## src/rtl/alu_ctrl_pkg.sv

```systemverilog
// Shared encodings for the EX-stage ALU control and the multiply/divide sequencer.
package alu_ctrl_pkg;

  localparam logic [1:0] AluOpMem = 2'b00;
  localparam logic [1:0] AluOpBeq = 2'b01;
  localparam logic [1:0] AluOpR   = 2'b10;

  localparam logic [5:0] FnSll   = 6'b000000;
  localparam logic [5:0] FnSrl   = 6'b000010;
  localparam logic [5:0] FnSra   = 6'b000011;
  localparam logic [5:0] FnSllv  = 6'b000100;
  localparam logic [5:0] FnSrlv  = 6'b000110;
  localparam logic [5:0] FnSrav  = 6'b000111;
  localparam logic [5:0] FnJr    = 6'b001000;
  localparam logic [5:0] FnMfhi  = 6'b010000;
  localparam logic [5:0] FnMthi  = 6'b010001;
  localparam logic [5:0] FnMflo  = 6'b010010;
  localparam logic [5:0] FnMtlo  = 6'b010011;
  localparam logic [5:0] FnMult  = 6'b011000;
  localparam logic [5:0] FnMultu = 6'b011001;
  localparam logic [5:0] FnDiv   = 6'b011010;
  localparam logic [5:0] FnDivu  = 6'b011011;
  localparam logic [5:0] FnAdd   = 6'b100000;
  localparam logic [5:0] FnAddu  = 6'b100001;
  localparam logic [5:0] FnSub   = 6'b100010;
  localparam logic [5:0] FnSubu  = 6'b100011;
  localparam logic [5:0] FnAnd   = 6'b100100;
  localparam logic [5:0] FnOr    = 6'b100101;
  localparam logic [5:0] FnXor   = 6'b100110;
  localparam logic [5:0] FnNor   = 6'b100111;
  localparam logic [5:0] FnSlt   = 6'b101010;
  localparam logic [5:0] FnSltu  = 6'b101011;

  localparam logic [3:0] AluAnd  = 4'b0000;
  localparam logic [3:0] AluOr   = 4'b0001;
  localparam logic [3:0] AluAdd  = 4'b0010;
  localparam logic [3:0] AluXor  = 4'b0011;
  localparam logic [3:0] AluSub  = 4'b0110;
  localparam logic [3:0] AluSlt  = 4'b0111;
  localparam logic [3:0] AluSltu = 4'b1000;
  localparam logic [3:0] AluNor  = 4'b1100;

  typedef enum logic [1:0] {StIdle, StMul, StDiv, StFix} md_state_e;

  function automatic logic is_hilo_fn(input logic [5:0] f);
    return f inside {FnMfhi, FnMthi, FnMflo, FnMtlo, FnMult, FnMultu, FnDiv, FnDivu};
  endfunction

endpackage

```

## src/rtl/md_seq.sv

```systemverilog
// Iterative shift-add multiplier / restoring divider owning the HI/LO registers.
module md_seq
  import alu_ctrl_pkg::*;
#(
  parameter int unsigned DATA_W = 32,
  parameter int unsigned CNT_W  = $clog2(DATA_W) + 1
) (
  input  logic              clk,
  input  logic              rst,
  input  logic              accept_i,
  input  logic [5:0]        func_i,
  input  logic [DATA_W-1:0] op_a_i,
  input  logic [DATA_W-1:0] op_b_i,
  output logic              busy_o,
  output logic              done_o,
  output logic [DATA_W-1:0] hi_o,
  output logic [DATA_W-1:0] lo_o
);

  localparam logic [CNT_W-1:0] CntInit = CNT_W'(DATA_W);

  md_state_e             state_q, state_d;
  logic [2*DATA_W-1:0]   acc_q, acc_d;
  logic [DATA_W-1:0]     hi_q, hi_d, lo_q, lo_d, mag_a_q, mag_a_d, mag_b_q, mag_b_d;
  logic [CNT_W-1:0]      cnt_q, cnt_d;
  logic                  neg_q_q, neg_q_d, neg_r_q, neg_r_d, dz_q, dz_d;
  logic                  is_div_q, is_div_d, done_q, done_d;

  logic                  f_mul, f_div, f_signed, sign_a, sign_b, div_zero;
  logic [DATA_W-1:0]     abs_a, abs_b;
  logic [DATA_W:0]       mul_sum, rem_sh, div_diff;
  logic [2*DATA_W-1:0]   mul_next, div_next, prod_fix;

  assign f_mul    = (func_i == FnMult) || (func_i == FnMultu);
  assign f_div    = (func_i == FnDiv) || (func_i == FnDivu);
  assign f_signed = (func_i == FnMult) || (func_i == FnDiv);
  assign sign_a   = f_signed & op_a_i[DATA_W-1];
  assign sign_b   = f_signed & op_b_i[DATA_W-1];
  assign abs_a    = sign_a ? -op_a_i : op_a_i;
  assign abs_b    = sign_b ? -op_b_i : op_b_i;
  assign div_zero = f_div & (op_b_i == '0);

  // acc = {partial product, remaining multiplier bits}
  assign mul_sum  = {1'b0, acc_q[2*DATA_W-1:DATA_W]} + {1'b0, mag_a_q};
  assign mul_next = acc_q[0] ? {mul_sum, acc_q[DATA_W-1:1]} : {1'b0, acc_q[2*DATA_W-1:1]};

  // acc = {remainder, dividend bits shifting into quotient}; borrow bit means no subtract
  assign rem_sh   = acc_q[2*DATA_W-1:DATA_W-1];
  assign div_diff = rem_sh - {1'b0, mag_b_q};
  assign div_next = div_diff[DATA_W] ?
                    {rem_sh[DATA_W-1:0], acc_q[DATA_W-2:0], 1'b0} :
                    {div_diff[DATA_W-1:0], acc_q[DATA_W-2:0], 1'b1};

  assign prod_fix = neg_q_q ? -acc_q : acc_q;

  always_comb begin
    state_d  = state_q;
    acc_d    = acc_q;
    hi_d     = hi_q;
    lo_d     = lo_q;
    mag_a_d  = mag_a_q;
    mag_b_d  = mag_b_q;
    cnt_d    = cnt_q;
    neg_q_d  = neg_q_q;
    neg_r_d  = neg_r_q;
    dz_d     = dz_q;
    is_div_d = is_div_q;
    done_d   = 1'b0;
    unique case (state_q)
      StIdle: begin
        if (accept_i) begin
          if (func_i == FnMthi) hi_d = op_a_i;
          if (func_i == FnMtlo) lo_d = op_a_i;
          if (f_mul || f_div) begin
            state_d  = f_mul ? StMul : StDiv;
            is_div_d = f_div;
            cnt_d    = CntInit;
            neg_q_d  = sign_a ^ sign_b;
            neg_r_d  = sign_a;
            dz_d     = div_zero;
            // Divide-by-zero keeps raw op_a so HI can return it unchanged
            mag_a_d  = div_zero ? op_a_i : abs_a;
            mag_b_d  = abs_b;
            acc_d    = {{DATA_W{1'b0}}, f_mul ? abs_b : abs_a};
          end
        end
      end
      StMul, StDiv: begin
        acc_d = (state_q == StMul) ? mul_next : div_next;
        cnt_d = cnt_q - CNT_W'(1);
        if (cnt_q == CNT_W'(1)) state_d = StFix;
      end
      StFix: begin
        if (!is_div_q) begin
          {hi_d, lo_d} = prod_fix;
        end else if (dz_q) begin
          lo_d = '1;
          hi_d = mag_a_q;
        end else begin
          lo_d = neg_q_q ? -acc_q[DATA_W-1:0] : acc_q[DATA_W-1:0];
          hi_d = neg_r_q ? -acc_q[2*DATA_W-1:DATA_W] : acc_q[2*DATA_W-1:DATA_W];
        end
        done_d  = 1'b1;
        state_d = StIdle;
      end
      default: state_d = StIdle;
    endcase
  end

  always_ff @(posedge clk) begin
    if (rst) begin
      state_q  <= StIdle;
      acc_q    <= '0;
      hi_q     <= '0;
      lo_q     <= '0;
      mag_a_q  <= '0;
      mag_b_q  <= '0;
      cnt_q    <= '0;
      neg_q_q  <= 1'b0;
      neg_r_q  <= 1'b0;
      dz_q     <= 1'b0;
      is_div_q <= 1'b0;
      done_q   <= 1'b0;
    end else begin
      state_q  <= state_d;
      acc_q    <= acc_d;
      hi_q     <= hi_d;
      lo_q     <= lo_d;
      mag_a_q  <= mag_a_d;
      mag_b_q  <= mag_b_d;
      cnt_q    <= cnt_d;
      neg_q_q  <= neg_q_d;
      neg_r_q  <= neg_r_d;
      dz_q     <= dz_d;
      is_div_q <= is_div_d;
      done_q   <= done_d;
    end
  end

  assign busy_o = (state_q != StIdle);
  assign done_o = done_q;
  assign hi_o   = hi_q;
  assign lo_o   = lo_q;

endmodule

```

## src/rtl/alu_ctrl_md.sv

```systemverilog
// EX-stage ALU/shift/jr decode plus HI/LO hazard stall around the mult/div sequencer.
module alu_ctrl_md
  import alu_ctrl_pkg::*;
#(
  parameter int unsigned DATA_W = 32,
  parameter int unsigned CNT_W  = $clog2(DATA_W) + 1
) (
  input  logic              clk,
  input  logic              rst,
  input  logic              ex_valid,
  input  logic [1:0]        alu_op,
  input  logic [5:0]        func,
  input  logic [DATA_W-1:0] op_a,
  input  logic [DATA_W-1:0] op_b,
  output logic [3:0]        alu_ctrl,
  output logic              jr,
  output logic              shift_len,
  output logic              shift_ren,
  output logic              shift_arith,
  output logic              shift_var,
  output logic              shift_data2reg,
  output logic              hilo_data2reg,
  output logic [DATA_W-1:0] hilo_rdata,
  output logic              md_stall,
  output logic              md_busy,
  output logic              md_done,
  output logic [DATA_W-1:0] hi,
  output logic [DATA_W-1:0] lo
);

  logic hilo_cls, accept;

  always_comb begin
    alu_ctrl       = AluAnd;
    jr             = 1'b0;
    shift_len      = 1'b0;
    shift_ren      = 1'b0;
    shift_arith    = 1'b0;
    shift_var      = 1'b0;
    shift_data2reg = 1'b0;
    hilo_data2reg  = 1'b0;
    unique case (alu_op)
      AluOpMem: alu_ctrl = AluAdd;
      AluOpBeq: alu_ctrl = AluSub;
      AluOpR: begin
        unique case (func)
          FnAdd, FnAddu: alu_ctrl = AluAdd;
          FnSub, FnSubu: alu_ctrl = AluSub;
          FnAnd:         alu_ctrl = AluAnd;
          FnOr:          alu_ctrl = AluOr;
          FnXor:         alu_ctrl = AluXor;
          FnNor:         alu_ctrl = AluNor;
          FnSlt:         alu_ctrl = AluSlt;
          FnSltu:        alu_ctrl = AluSltu;
          FnJr:          jr = 1'b1;
          FnSll:  begin shift_len = 1'b1; shift_data2reg = 1'b1; end
          FnSrl:  begin shift_ren = 1'b1; shift_data2reg = 1'b1; end
          FnSra:  begin shift_ren = 1'b1; shift_arith = 1'b1; shift_data2reg = 1'b1; end
          FnSllv: begin shift_len = 1'b1; shift_var = 1'b1; shift_data2reg = 1'b1; end
          FnSrlv: begin shift_ren = 1'b1; shift_var = 1'b1; shift_data2reg = 1'b1; end
          FnSrav: begin
            shift_ren      = 1'b1;
            shift_arith    = 1'b1;
            shift_var      = 1'b1;
            shift_data2reg = 1'b1;
          end
          FnMfhi, FnMflo: hilo_data2reg = 1'b1;
          default: ;
        endcase
      end
      default: ;
    endcase
  end

  always_comb begin
    hilo_rdata = '0;
    if (alu_op == AluOpR && func == FnMfhi) hilo_rdata = hi;
    if (alu_op == AluOpR && func == FnMflo) hilo_rdata = lo;
  end

  // Only HI/LO-class instructions wait on the sequencer; everything else flows
  assign hilo_cls = ex_valid & (alu_op == AluOpR) & is_hilo_fn(func);
  assign md_stall = hilo_cls & md_busy;
  assign accept   = hilo_cls & ~md_busy & ~rst;

  md_seq #(
    .DATA_W(DATA_W),
    .CNT_W (CNT_W)
  ) u_md_seq (
    .clk     (clk),
    .rst     (rst),
    .accept_i(accept),
    .func_i  (func),
    .op_a_i  (op_a),
    .op_b_i  (op_b),
    .busy_o  (md_busy),
    .done_o  (md_done),
    .hi_o    (hi),
    .lo_o    (lo)
  );

endmodule

```

## config.mk

```make
export PLATFORM = asap7
export DESIGN_NAME = alu_ctrl_md
export DESIGN_NICKNAME = d
export VERILOG_FILES = /design/src/rtl/alu_ctrl_pkg.sv /design/src/rtl/md_seq.sv /design/src/rtl/alu_ctrl_md.sv
export SDC_FILE = /design/constraint.sdc
export NUM_CORES = 1
export LEC_CHECK = 0
export BUFFER_PORTS_ARGS = -buffer_cell BUFx2_ASAP7_75t_R
export CORE_MARGIN = 1
export CORE_UTILIZATION = 45
export CORNER = TC
export CTS_CLUSTER_DIAMETER = 30
export CTS_CLUSTER_SIZE = 28
export DETAILED_ROUTE_END_ITERATION = 10
export HOLD_SLACK_MARGIN = 2.0
export SLEW_MARGIN = 20
export SYNTH_ARGS = -nofsm -noshare
export SYNTH_HDL_FRONTEND = slang
export SYNTH_SLANG_ARGS = --single-unit
```

## constraint.sdc

```tcl
# times in ps, capacitances in fF
create_clock -name clk -period 782 [get_ports clk]
set_input_delay 39.1 -clock clk [delete_from_list [all_inputs] [get_ports clk]]
set_output_delay 39.1 -clock clk [all_outputs]
set_load 2 [all_outputs]
```

# After elaboration in Yosys (flattened, before gate mapping)
# Cells that the tools add are included.
totals:
  word_cells: 143
  ff_bits: 205
classes:
  mux: 50
  n_addsub: 8
  n_bitwise: 11
  n_eq_ne: 34
  reduce_logical: 28
op_table:
  columns: ["op", "n"]
  rows:
  - ["2-to-1 mux 32 bit", 16]
  - ["2-to-1 mux 64 bit", 6]
  - ["negation 32 bit", 4]
  - ["one-hot mux 32 bit (2 select lines)", 2]
  - ["one-hot mux 64 bit (2 select lines)", 1]
  - ["negation 64 bit", 1]
  - ["== test 6 bit, second input constant", 9]
  - ["== test 6 x 5 -> 1 bit, second input constant", 8]
  - ["adder 32 x 32 -> 33 bit", 1]
  - ["subtractor 33 x 32 -> 33 bit", 1]
  - ["zero test 32 bit", 1]
  - ["one-hot mux 4 bit (7 select lines)", 1]
  - ["== test 6 x 3 -> 1 bit, second input constant", 3]
  - ["2-to-1 mux 1 bit", 15]
  - ["AND reduction 3 bit", 5]
  - ["== test 6 x 2 -> 1 bit, second input constant", 2]
  - ["2-to-1 mux 6 bit", 2]
  - ["one-hot mux 4 bit (3 select lines)", 1]
  - ["one-hot mux 6 bit (2 select lines)", 1]
  - ["OR reduction 2 bit", 6]
  - ["bitwise AND 1 bit", 8]
  - ["2-to-1 mux 2 bit", 4]
  - ["nonzero test 8 bit", 1]
  - ["== test 2 bit, second input constant", 3]
  - ["17 further kinds", 29]

# Longest topological paths before layout
# Gate-level depths: netlist of the first run.
logic_depth:
  word_depth: 8
  mapped_depth: 15

# Modules after synthesis
# Synthesis of the first run repeated with hierarchy kept, for this count alone.
unflattened:
  hier_cells: 2861
  hier_area_um2: 330.966
modules_own_cells:
  columns: ["mod", "area_per_inst_um2", "seq_area_each_um2", "cells_each", "instances"]
  rows:
  - ["md_seq", 316.532, 59.778, 2709, 1]
  - ["alu_ctrl_md", 14.434, 0.000, 152, 1]

# Least setup slack after synthesis of the first run
# OpenSTA, ideal clock, no wires.
synth_timing:
  path_type: "input-to-reg"
  from: "input port op_b[4]"
  to: "register u_md_seq.mag_a_q[2]"
  n_path_buf: 2
  arrival_ps: 469.6
  path_stages: 11
  setup_slack_ps: 292.3
  cell_sequence: "OR5x1 -> OR5x1 -> OR5x1 -> OR4x1 -> OR3x1 -> OR4x1 -> BUFx3 -> BUFx2 -> NAND2x1 -> OA21x2 -> OA211x2"
synth_via:
  elab_chain_cells: 3
synth_rtl:
  columns: ["element", "line_no", "text"]
  rows:
  - ["start: declaration", "alu_ctrl_md.sv:14", "input logic [DATA_W-1:0] op_b,"]
  - ["zero test 32 bit", "md_seq.sv:41", "assign div_zero = f_div & (op_b_i == '0);"]
  - ["bitwise AND 1 bit", "md_seq.sv:41", null]
  - ["2-to-1 mux 32 bit", "md_seq.sv:82", "mag_a_d = div_zero ? op_a_i : abs_a;"]
  - ["end signal: assignment", "md_seq.sv:129", "mag_a_q <= mag_a_d;"]
  - ["end: declaration", "md_seq.sv:24", "logic [DATA_W-1:0] hi_q, hi_d, lo_q, lo_d, mag_a_q, mag_a_d, mag_b_q, mag_b_d;"]
# Every way passes these cells.
# A chain may end at the register's enable or synchronous reset.

# Final worst setup path of the first run
layout_timing:
  from: "register u_md_seq.acc_q[53]"
  to: "register u_md_seq.acc_q[53]"
layout_via:
  elab_chain_cells: 4
  elab_cells_between_ends: 6
  classes_between: "2 x add/sub; 4 x mux"
layout_rtl:
  columns: ["element", "line_no", "text"]
  rows:
  - ["start: declaration", "md_seq.sv:23", "logic [2*DATA_W-1:0] acc_q, acc_d;"]
  - ["start signal: assignment", "md_seq.sv:113", "acc_q <= '0;"]
  - ["start signal: assignment", "md_seq.sv:126", "acc_q <= acc_d;"]
  - ["subtractor 33 x 32 -> 33 bit / adder 32 x 32 -> 33 bit (equally long branches)", "md_seq.sv:49, md_seq.sv:44", null]
  - ["2-to-1 mux 64 bit (on tied branches)", "md_seq.sv:50, md_seq.sv:45", null]
  - ["2-to-1 mux 64 bit *", "md_seq.sv:89", "acc_d = (state_q == StMul) ? mul_next : div_next;"]
  - ["one-hot mux 64 bit (2 select lines) *", "md_seq.sv:69", "unique case (state_q)"]
# Every way passes the cells marked *; elsewhere a longest branch is shown, timed or not.

==> out/results.ini, run 1 <==
[run_status]
outcome = finished clean

[timing]
period_share_pct = 74.3
hold_violations = 0
rsz0062_at_grt = no
relSlewSlack_pct = 21.2
setup_viol = 0
final_max_slew_viol_count = 0
min_period_ps = 581
fin_ws_ps = 201
fmax_ghz = 1.72
fin_skew_ps = 10.9
setup_tns_ps = 0
tightest_slew_ps = 252

[setup_path]
cp_num_cells = 10
crit_path_frequent_cell = AND2x2
critPathLaunchType = register
worst_path_largest_cell_delay_ps = 117
reg2reg_slack_ps = 201
worstPathRequired_ps = 862
worst_setup_path_end_kind = register
cp_slowest_cell = DFFHQNx1
crit_buf_inv = 0
path_class = reg2reg
crit_chain = XNOR2x2 > AND2x2 > AND3x1 > AO221x1 > AOI221x1 > AO21x1 > AND2x2 > OR4x1 > OA211x2 > AO32x1
crit_arrival_ps = 661
ff2ff_path_depth = 10
path_max_fanout = 18
path_delay_family = compound AO/OA/AOI/OAI gates

[synth]
ys_types = 43
syn-num-nets = 2768
avgSynthCellArea_um2 = 0.117
yosys_warnings = 1
synthesis.area_um2 = 316
yosysSeqAreaShare_pct = 18.9
ys.flop_type = DFFHQNx1
synth_async_sr_flop_share_pct = 0
synth_common_cells = BUFx2 (241), AO21x1 (225), DFFHQNx1 (205), INVx1 (199), XNOR2x2 (195)
synth_top_area_share_pct = 18.9
ys_top_cells_by_area = DFFHQNx1 (19%), XNOR2x2 (9.9%), AO21x1 (6.2%), OA211x2 (6.1%), BUFx2 (5.6%)
synth.most_common_cell = BUFx2
yosysTopAreaCell = DFFHQNx1
syn_inst = 2691
synth_seq_cells = 205

[drt]
dr.pass1.iters = 4
post-route-drc-count = 0
drt_iter0_drc = 790
wire_per_inst_um = 3.68
vias = 27872
ant_nets = 0
drt-total-wl_mm = 10.9
via_per_inst = 9.46

[die]
design.die.area_um2 = 812
ioPinCount = 185
num_rows = 97
die_x_um = 28.5
die_y_um = 28.5
coreArea_um2 = 693
start_util_pct = 45.6

[cts]
cts_resized = 0
root_buffer = BUFx8
clockBufferDepth = 3
tritoncts = built
cts_sinks = 205
clk_pin_slew_ps = 22
htree_levels = 1
cts_buffers = 11
clk_latency_ps = 85

[global_route]
grt_max_degree = 108
grt_pass1_vias = 23097
grt_overflow = 0
grt_first_pass_wirelength_mm = 15.2
grt_util_all_layers_pct = 15.2

[placed_design]
portBuffers = 184
hpwl_mm = 8.29
pre_cts_slack_ps = 199
dpl.cell_count = 2902
post_dp_cell_area_um2 = 321
place_congestion = 0.664

[min_path]
hold_path_class = in2reg
hold_depth = 3

[final_layout]
syn_to_final_growth_pct = 3.62
final_cell_area_um2 = 328
stdcell_count = 2947
antennaDiodeCount = 0
nets = 2781
drive_gt1_share_pct = 42.8

[pwr]
p_leak_nw = 363
ir_drop_uv = 1680
powerDensity_nw_per_um2 = 1770
p_total_mw = 0.581

[job]
cap_violations = 0

## timing repair
action / 4_1_cts / 5_1_grt
endpoints found under the hold margin: 29 / 1
hold buffers: 29 / 1
setup buffers: 0 / 0
## through the flow
stage	utilization, %	hold WS, ps
after floorplan	-	47.2
after global placement	46.4	66.0
after detailed placement	46.4	66.0
after CTS	47.2	2.05
after global routing	47.3	2.05
final	47.3	4.16
## cell families after synthesis
logic type | share of synthesized area [%]
AND/OR/NAND/NOR | 24.2
buffers and inverters | 8.41
adder cells (fa/ha/maj) | 1.33
AO/OA/AOI/OAI | 33.4
flip-flops | 18.9
XOR/XNOR | 13.8
## routing by layer
| layer | wire (um) | up-vias | global-route usage, % | part of all wire [%] |
|---|---|---|---|---|
| M3 | 5070 | 2405 | 29.8 | 47 |
| M5 | 317 | 6 | 2.73 | 2.9 |
| M2 | 4000 | 15552 | 36.3 | 37 |
| M7 | 0 | - | 0 | 0 |
| M1 | - | 9668 | - | - |
| M4 | 1460 | 241 | 5.04 | 13 |
| M6 | 1 | 0 | 0 | 0.0092 |
## worst register-to-register path, stage by stage, from the launching register on
cell	delay, ps
DFFHQNx1	117
XNOR2x2	47
AND2x2	29
AND3x1	40
AO221x1	38
AOI221x1	36
AO21x1	78
AND2x2	75
OR4x1	51
OA211x2	36
AO32x1	33
## state kept, by name, summed over array words and instances, names as in the netlist
name               flops
u_md_seq.acc_q        64
u_md_seq.hi_o         32
u_md_seq.lo_o         32
u_md_seq.mag_a_q      32
u_md_seq.mag_b_q      32
u_md_seq.cnt_q         6
u_md_seq.state_q       2
u_md_seq.done_o        1
u_md_seq.dz_q          1
u_md_seq.is_div_q      1
u_md_seq.neg_q_q       1
u_md_seq.neg_r_q       1
## worst paths after layout
path / from / endpoint
worst min-delay path: op_b[19] / u_md_seq.mag_b_q[19]
worst max-delay path: u_md_seq.acc_q[53] / u_md_seq.acc_q[53]
worst max register to register: u_md_seq.acc_q[53] / u_md_seq.acc_q[53]
worst min register to register: u_md_seq.hi_o[0] / u_md_seq.hi_o[0]
## where the power goes
| group | switching [mW] | leakage [nW] | internal [mW] |
|---|---|---|---|
| Sequential | 0.000402 | 44.9 | 0.309 |
| Combinational | 0.0385 | 313 | 0.0293 |
| Clock | 0.116 | 5.29 | 0.0881 |
## cells in the final DEF, fill, tap and decap left out, types with 29 or more instances in the layout
master    count
OAI22x1      33
AND3x1      105
AO32x1       38
XOR2x2       75
AO22x1       36
OR3x1       106
MAJx2        29
AOI21x1      35
OR2x2        74
INVx1       197
NOR2x1       74
NAND2x1     177
AND4x1       56
BUFx2       215
OA21x2      126
OAI21x1      65
AND2x2      184
AO221x1      88
OA211x2     164
DFFHQNx1    203
AO21x1      225
XNOR2x2     195
## final cells by class
class                   instances  area [um2]
repair buffers                244        18.6
inverters                     199        8.75
multi-input cells            2043         230
clock inverters                 1       0.437
flip-flops and latches        205        59.8
well taps                     243        7.09
fillers                      3658         365
clock buffers                  12        3.16
No activity file was read; power rests on OpenSTA's default activity.
==> inputs of run 2 (changes only) <==
Clock period 782 ps to 580 ps, I/O delays scaled along.
==> run 2 against run 1 <==
Effect of this change:
- via count grew 0.66%
- final cell count grew 2.6%
- sequential cell count is the same
- register-to-register slack lost 130 ps
- wire length shrank 0.86%
- largest power group unchanged
- hold slack gained 1.6 ps
==> out/results.ini, run 2 (same netlist as run 1, synthesis figures left out) <==
[placed_design]
place_congestion = 0.644  ; was 0.664
portBuffers = 184  ; unchanged
dpl.cell_count = 2951  ; was 2902
hpwl_mm = 8.30  ; was 8.29 mm

[final_layout]
regArea_um2 = 59.8  ; unchanged
largest_reg_flops = 64  ; unchanged
layout.cells.most_common_list = BUFx2 (245), AO21x1 (225), DFFHQNx1 (203), INVx1 (197), XNOR2x2 (195)  ; was AO21x1 (225), BUFx2 (215), DFFHQNx1 (203), INVx1 (197), XNOR2x2 (195)
fillCellCount = 3612  ; was 3658
multi_input_comb_area_um2 = 230  ; unchanged
top_register = u_md_seq.acc_q  ; unchanged
drive_gt1_share_pct = 44.4  ; was 42.8%
nets = 2858  ; was 2781
stdcell_count = 3024  ; was 2947
syn_to_final_growth_pct = 5.65  ; was 3.62%
final_common_cell = BUFx2  ; was AO21x1
antennaDiodeCount = 0  ; unchanged

[die]
coreArea_um2 = 693  ; unchanged
die_y_um = 28.5  ; unchanged
start_util_pct = 45.6  ; unchanged
num_rows = 97  ; unchanged
ioPinCount = 185  ; unchanged
die_x_um = 28.5  ; unchanged
design.die.area_um2 = 812  ; unchanged

[timing]
relSlewSlack_pct = 21.5  ; was 21.2%
final_max_slew_viol_count = 0  ; unchanged
fin_skew_ps = 9.48  ; was 10.9 ps
hold_violations = 0  ; unchanged
period_share_pct = 87.5  ; was 74.3%
setup_tns_ps = 0  ; unchanged
setup_viol = 0  ; unchanged
tightest_slew_ps = 251  ; was 252 ps
fmax_ghz = 1.97  ; was 1.72 GHz
min_period_ps = 507  ; was 581 ps
rsz0062_at_grt = no  ; unchanged

[cts]
root_buffer = BUFx8  ; unchanged
htree_levels = 1  ; unchanged
clockBufferDepth = 3  ; unchanged
cts_buffers = 11  ; unchanged
cts_setup_buffers = 0  ; unchanged
tritoncts = built  ; unchanged
clk_pin_slew_ps = 22  ; about the same
cts_sinks = 205  ; unchanged
clk_latency_ps = 84  ; was 85 ps

[setup_path]
crit_arrival_ps = 575  ; was 661 ps
ff2ff_path_depth = 10  ; unchanged
worstPathRequired_ps = 647  ; was 862 ps
r2r-end = u_md_seq.acc_q[56]  ; was u_md_seq.acc_q[53]
worst_path_largest_cell_delay_ps = 114  ; was 117 ps
r2r-start = u_md_seq.acc_q[35]  ; was u_md_seq.acc_q[53]
path_delay_family = compound AO/OA/AOI/OAI gates  ; unchanged
critPathLaunchType = register  ; unchanged
reg2reg_slack_ps = 73  ; was 201 ps
path_max_fanout = 18  ; unchanged
worst_setup_path_end_kind = register  ; unchanged
crit_buf_inv = 1  ; was 0
crit_chain = INVx1 > AO22x1 > AO32x1 > OAI21x1 > AO31x2 > AO21x1 > AND2x2 > AO221x1 > OR3x1 > AO32x1  ; was XNOR2x2 > AND2x2 > AND3x1 > AO221x1 > AOI221x1 > AO21x1 > AND2x2 > OR4x1 > OA211x2 > AO32x1
path_class = reg2reg  ; unchanged
cp_slowest_cell = DFFHQNx1  ; unchanged
crit_path_frequent_cell = AO32x1  ; was AND2x2

[pwr]
p_total_mw = 0.787  ; was 0.581 mW
powerDensity_nw_per_um2 = 2360  ; was 1770 nW/um2
p_leak_nw = 375  ; was 363 nW
ir_drop_uv = 2310  ; was 1680 uV

[drt]
drt-total-wl_mm = 10.8  ; was 10.9 mm
ant_nets = 0  ; unchanged
dr.pass1.iters = 6  ; was 4
wire_per_inst_um = 3.56  ; was 3.68 um
post-route-drc-count = 0  ; unchanged
via_per_inst = 9.28  ; was 9.46
drt_iter0_drc = 904  ; was 790
vias = 28057  ; was 27872

[run_status]
outcome = finished clean  ; unchanged

[job]
cap_violations = 0  ; unchanged

[min_path]
hold_path_class = in2reg  ; unchanged
min_from = op_b[9]  ; was op_b[19]
hold_depth = 4  ; was 3
min_to = u_md_seq.mag_b_q[9]  ; was u_md_seq.mag_b_q[19]

[global_route]
grt_first_pass_wirelength_mm = 15.2  ; about the same
grt_max_degree = 53  ; was 108
grt_pass1_vias = 23769  ; was 23097
grt_overflow = 0  ; unchanged
grt_util_all_layers_pct = 15.1  ; was 15.2%

[run 2: worst reg2reg max path, stage by stage, from the launching register on]
cell and delay (ps):
DFFHQNx1 114, INVx1 47, AO22x1 41, AO32x1 43, OAI21x1 20, AO31x2 33, AO21x1 39, AND2x2 62
AO221x1 52, OR3x1 17, AO32x1 25
[run 2: layer usage]
metal | global-route usage [%] | share of wire, % | wire [um]
M5 | 2.60 | 2.9 | 311
M7 | 0 | 0 | 0
M3 | 29.3 | 46 | 4940
M4 | 5.22 | 14 | 1490
M2 | 36.4 | 37 | 4000
M6 | 0.181 | 0.13 | 14
[run 2: worst max path at each step]
stage	from	end	slack, ps	cells after the start
CTS	u_md_seq.acc_q[33]	u_md_seq.acc_q[53]	85	12
global route	u_md_seq.acc_q[33]	u_md_seq.acc_q[53]	67	12
global placement	op_b[3]	u_md_seq.mag_a_q[31]	34	12
finish	u_md_seq.acc_q[35]	u_md_seq.acc_q[56]	73	10
floorplan	op_b[4]	u_md_seq.mag_a_q[2]	100	11
detailed placement	op_b[3]	u_md_seq.mag_a_q[31]	31	12
[run 2: area by class of cell]
class                   count  share of cell area (%)
multi-input cells        2043                    68.8
flip-flops and latches    205                    17.9
repair buffers            321                    7.48
inverters                 199                    2.62
well taps                 243                    2.12
clock buffers              12                   0.947
clock inverters             1                   0.131
[run 2: per-stage QoR]
step / hold slack (ps) / setup WS, ps / utilization (%) / area [um2]
finish: 5.81 / 72.7 / 48.2 / 334
global route: 3.41 / 66.9 / 48.2 / 334
CTS: 2.01 / 84.7 / 48.2 / 334
detailed placement: 62.3 / 30.6 / 47.0 / 326
global placement: 62.1 / 34.0 / 47.0 / 326
floorplan: 37.1 / 100 / - / 316
[run 2: timing repair]
item,CTS,global route
gates resized for setup,0,0
hold buffers,60,0
endpoints found under the hold margin,42,0
[run 2: power breakdown]
| part | leakage, nW | switching [mW] | internal [mW] |
|---|---|---|---|
| Clock | 5.29 | 0.154 | 0.119 |
| Combinational | 325 | 0.0544 | 0.0425 |
| Sequential | 44.9 | 0.000480 | 0.417 |
==> inputs of run 3 (changes only) <==
Settings changed: CORE_UTILIZATION 45 to 30.
==> run 3 against run 2 <==
Effect of this change:
- first-iteration DRC count fell by 3.8%
- global-route usage fell by 5.1 points
- sequential cell count unchanged
- die area is 46% higher
- non-clock buffer count decreased by 4
- critical endpoint is now u_md_seq.acc_q[53]
==> out/results.ini, run 3 (same netlist as run 1, synthesis figures left out) <==
[setup_path]
worst_setup_path_end_kind = register  ; unchanged
worst_path_largest_cell_delay_ps = 83  ; was 114 ps
worstPathRequired_ps = 655  ; was 647 ps
r2r-end = u_md_seq.acc_q[53]  ; was u_md_seq.acc_q[56]
path_class = reg2reg  ; unchanged
crit_chain = INVx1 > FAx1 > OAI21x1 > AO21x1 > AO211x2 > AO221x1 > AO21x1 > XNOR2x2 > AND2x2 > XNOR2x2 > OA211x2 > AO32x1  ; was INVx1 > AO22x1 > AO32x1 > OAI21x1 > AO31x2 > AO21x1 > AND2x2 > AO221x1 > OR3x1 > AO32x1
r2r-start = u_md_seq.acc_q[33]  ; was u_md_seq.acc_q[35]
reg2reg_slack_ps = 76  ; was 73 ps
crit_arrival_ps = 580  ; was 575 ps
critPathLaunchType = register  ; unchanged
cp_slowest_cell = DFFHQNx1  ; unchanged
ff2ff_path_depth = 12  ; was 10
crit_buf_inv = 1  ; unchanged
path_delay_family = compound AO/OA/AOI/OAI gates  ; unchanged
path_max_fanout = 9  ; was 18

[pwr]
p_int_mw = 0.577  ; was 0.578 mW
p_clk_share_pct = 34.6  ; was 34.7%
p_leak_nw = 375  ; about the same
ir_drop_uv = 2030  ; was 2310 uV
pwr-share-seq_pct = 53.0  ; about the same
powerDensity_nw_per_um2 = 2350  ; was 2360 nW/um2
p_comb_share_pct = 12.4  ; was 12.3%
p_total_mw = 0.787  ; about the same
switchingPower_mw = 0.209  ; about the same
p_sw_share_pct = 26.6  ; was 26.5%

[cts]
clockBufferDepth = 3  ; unchanged
tritoncts = built  ; unchanged
htree_levels = 1  ; unchanged
clk_latency_ps = 84  ; about the same
clk_pin_slew_ps = 25  ; was 22 ps
root_buffer = BUFx8  ; unchanged
cts_buffers = 11  ; unchanged
cts_sinks = 205  ; unchanged

[drt]
vias = 27850  ; was 28057
dr.pass1.iters = 4  ; was 6
post-route-drc-count = 0  ; unchanged
wire_per_inst_um = 3.39  ; was 3.56 um
m4_wirelength_mm = 1.44  ; was 1.49 mm
ant_nets = 0  ; unchanged
wl_m3_mm = 4.68  ; was 4.94 mm
wl_m2_mm = 4.11  ; was 4.00 mm
drt-total-wl_mm = 10.4  ; was 10.8 mm
via_per_inst = 9.06  ; was 9.28
drt_iter0_drc = 870  ; was 904

[timing]
setup_viol = 0  ; unchanged
fmax_ghz = 1.98  ; was 1.97 GHz
fin_ws_ps = 75.7  ; was 72.7 ps
fin_skew_ps = 8.84  ; was 9.48 ps
min_period_ps = 504  ; was 507 ps
tightest_slew_ps = 249  ; was 251 ps
hold_violations = 0  ; unchanged
relSlewSlack_pct = 22.2  ; was 21.5%
period_share_pct = 87.0  ; was 87.5%
setup_tns_ps = 0  ; unchanged
final_max_slew_viol_count = 0  ; unchanged
rsz0062_at_grt = no  ; unchanged

[min_path]
min_to = u_md_seq.mag_b_q[29]  ; was u_md_seq.mag_b_q[9]
hold_path_class = in2reg  ; unchanged
hold_depth = 3  ; was 4
min_from = op_b[29]  ; was op_b[9]

[die]
design.die.area_um2 = 1190  ; was 812 um2
start_util_pct = 30.4  ; was 45.6%
coreArea_um2 = 1040  ; was 693 um2
num_rows = 119  ; was 97
ioPinCount = 185  ; unchanged
die_y_um = 34.5  ; was 28.5 um
die_x_um = 34.5  ; was 28.5 um

[global_route]
grt_max_degree = 57  ; was 53
grt_overflow = 0  ; unchanged
grt_first_pass_wirelength_mm = 14.6  ; was 15.2 mm
grt_pass1_vias = 22685  ; was 23769
grt_util_all_layers_pct = 9.97  ; was 15.1%

[final_layout]
nets = 2854  ; was 2858
layout.cells.most_common_list = BUFx2 (237), AO21x1 (225), DFFHQNx1 (203), INVx1 (197), XNOR2x2 (195)  ; was BUFx2 (245), AO21x1 (225), DFFHQNx1 (203), INVx1 (197), XNOR2x2 (195)
antennaDiodeCount = 0  ; unchanged
stdcell_count = 3075  ; was 3024
final_common_cell = BUFx2  ; unchanged
syn_to_final_growth_pct = 6.07  ; was 5.65%
largest_reg_flops = 64  ; unchanged
drive_gt1_share_pct = 44.3  ; was 44.4%
top_register = u_md_seq.acc_q  ; unchanged

[placed_design]
place_congestion = 0.630  ; was 0.644
hpwl_mm = 8.13  ; was 8.30 mm
portBuffers = 184  ; unchanged
pre_cts_slack_ps = 37.4  ; was 30.6 ps
dpl.cell_count = 3010  ; was 2951

[job]
cap_violations = 0  ; unchanged

[run_status]
outcome = finished clean  ; unchanged

[run 3: cell types whose count changed in the layout (fill, tap and decap cells not counted)]
cell,before,now
BUFx2,245,237
BUFx3,69,74
BUFx6f,8,7
[run 3: final cells by class]
| class | count | area [um2] |
|---|---|---|
| clock buffer | 12 | 3.16 |
| clock inverter | 1 | 0.437 |
| fill | 4854 | 706 |
| inverter | 199 | 8.75 |
| multi-input combinational | 2043 | 230 |
| sequential | 205 | 59.8 |
| tap | 298 | 8.69 |
| timing repair buffer | 317 | 24.7 |
[run 3: worst reg2reg max path, stage by stage (launching register included)]
cell,delay (ps)
DFFHQNx1,83
INVx1,31
FAx1,45
OAI21x1,19
AO21x1,39
AO211x2,33
AO221x1,59
AO21x1,41
XNOR2x2,29
AND2x2,21
XNOR2x2,34
OA211x2,30
AO32x1,31
[run 3: worst max path at each step]
stage | startpoint | to | slack (ps) | depth (start not counted)
finish | u_md_seq.acc_q[33] | u_md_seq.acc_q[53] | 76 | 12
floorplan | op_b[4] | u_md_seq.mag_a_q[2] | 100 | 11
detailed placement | op_b[3] | u_md_seq.mag_a_q[24] | 37 | 11
global route | u_md_seq.acc_q[53] | u_md_seq.acc_q[36] | 72 | 12
CTS | u_md_seq.acc_q[33] | u_md_seq.acc_q[53] | 90 | 12
global placement | op_b[3] | u_md_seq.mag_a_q[20] | 40 | 11
[run 3: repair_timing]
action	4_1_cts	5_1_grt
hold endpoints to repair	44	0
hold buffers	52	0
gates resized for setup	0	0
setup buffers	0	0
[run 3: metal layers]
layer / vias to the layer above / global-route usage [%] / part of all wire [%]
M1: 9814 / - / -
M2: 15520 / 25.6 / 39
M3: 2294 / 18.8 / 45
M4: 216 / 3.30 / 14
M5: 6 / 0.864 / 1.8
M6: 0 / 0 / 0.019
M7: - / 0 / 0
[run 3: stage by stage]
stage	hold WS, ps	instance area (um2)	util, %
after global placement	61.2	328	31.5
after CTS	2.10	335	32.2
after floorplan	37.1	316	-
final	3.60	335	32.2
after detailed placement	61.4	328	31.5
after global routing	2.04	335	32.2
[run 3: power by group through the flow]
| stage | Clock (mW) | Sequential, mW | Combinational, mW |
|---|---|---|---|
| 2_1_floorplan | 0 | 0.434 | 0.0606 |
| 3_3_place_gp | 0 | 0.434 | 0.0897 |
| 3_5_place_dp | 0 | 0.434 | 0.0898 |
| 4_1_cts | 0.272 | 0.418 | 0.0958 |
| 5_1_grt | 0.284 | 0.417 | 0.0999 |
| 6_report | 0.273 | 0.417 | 0.0972 |
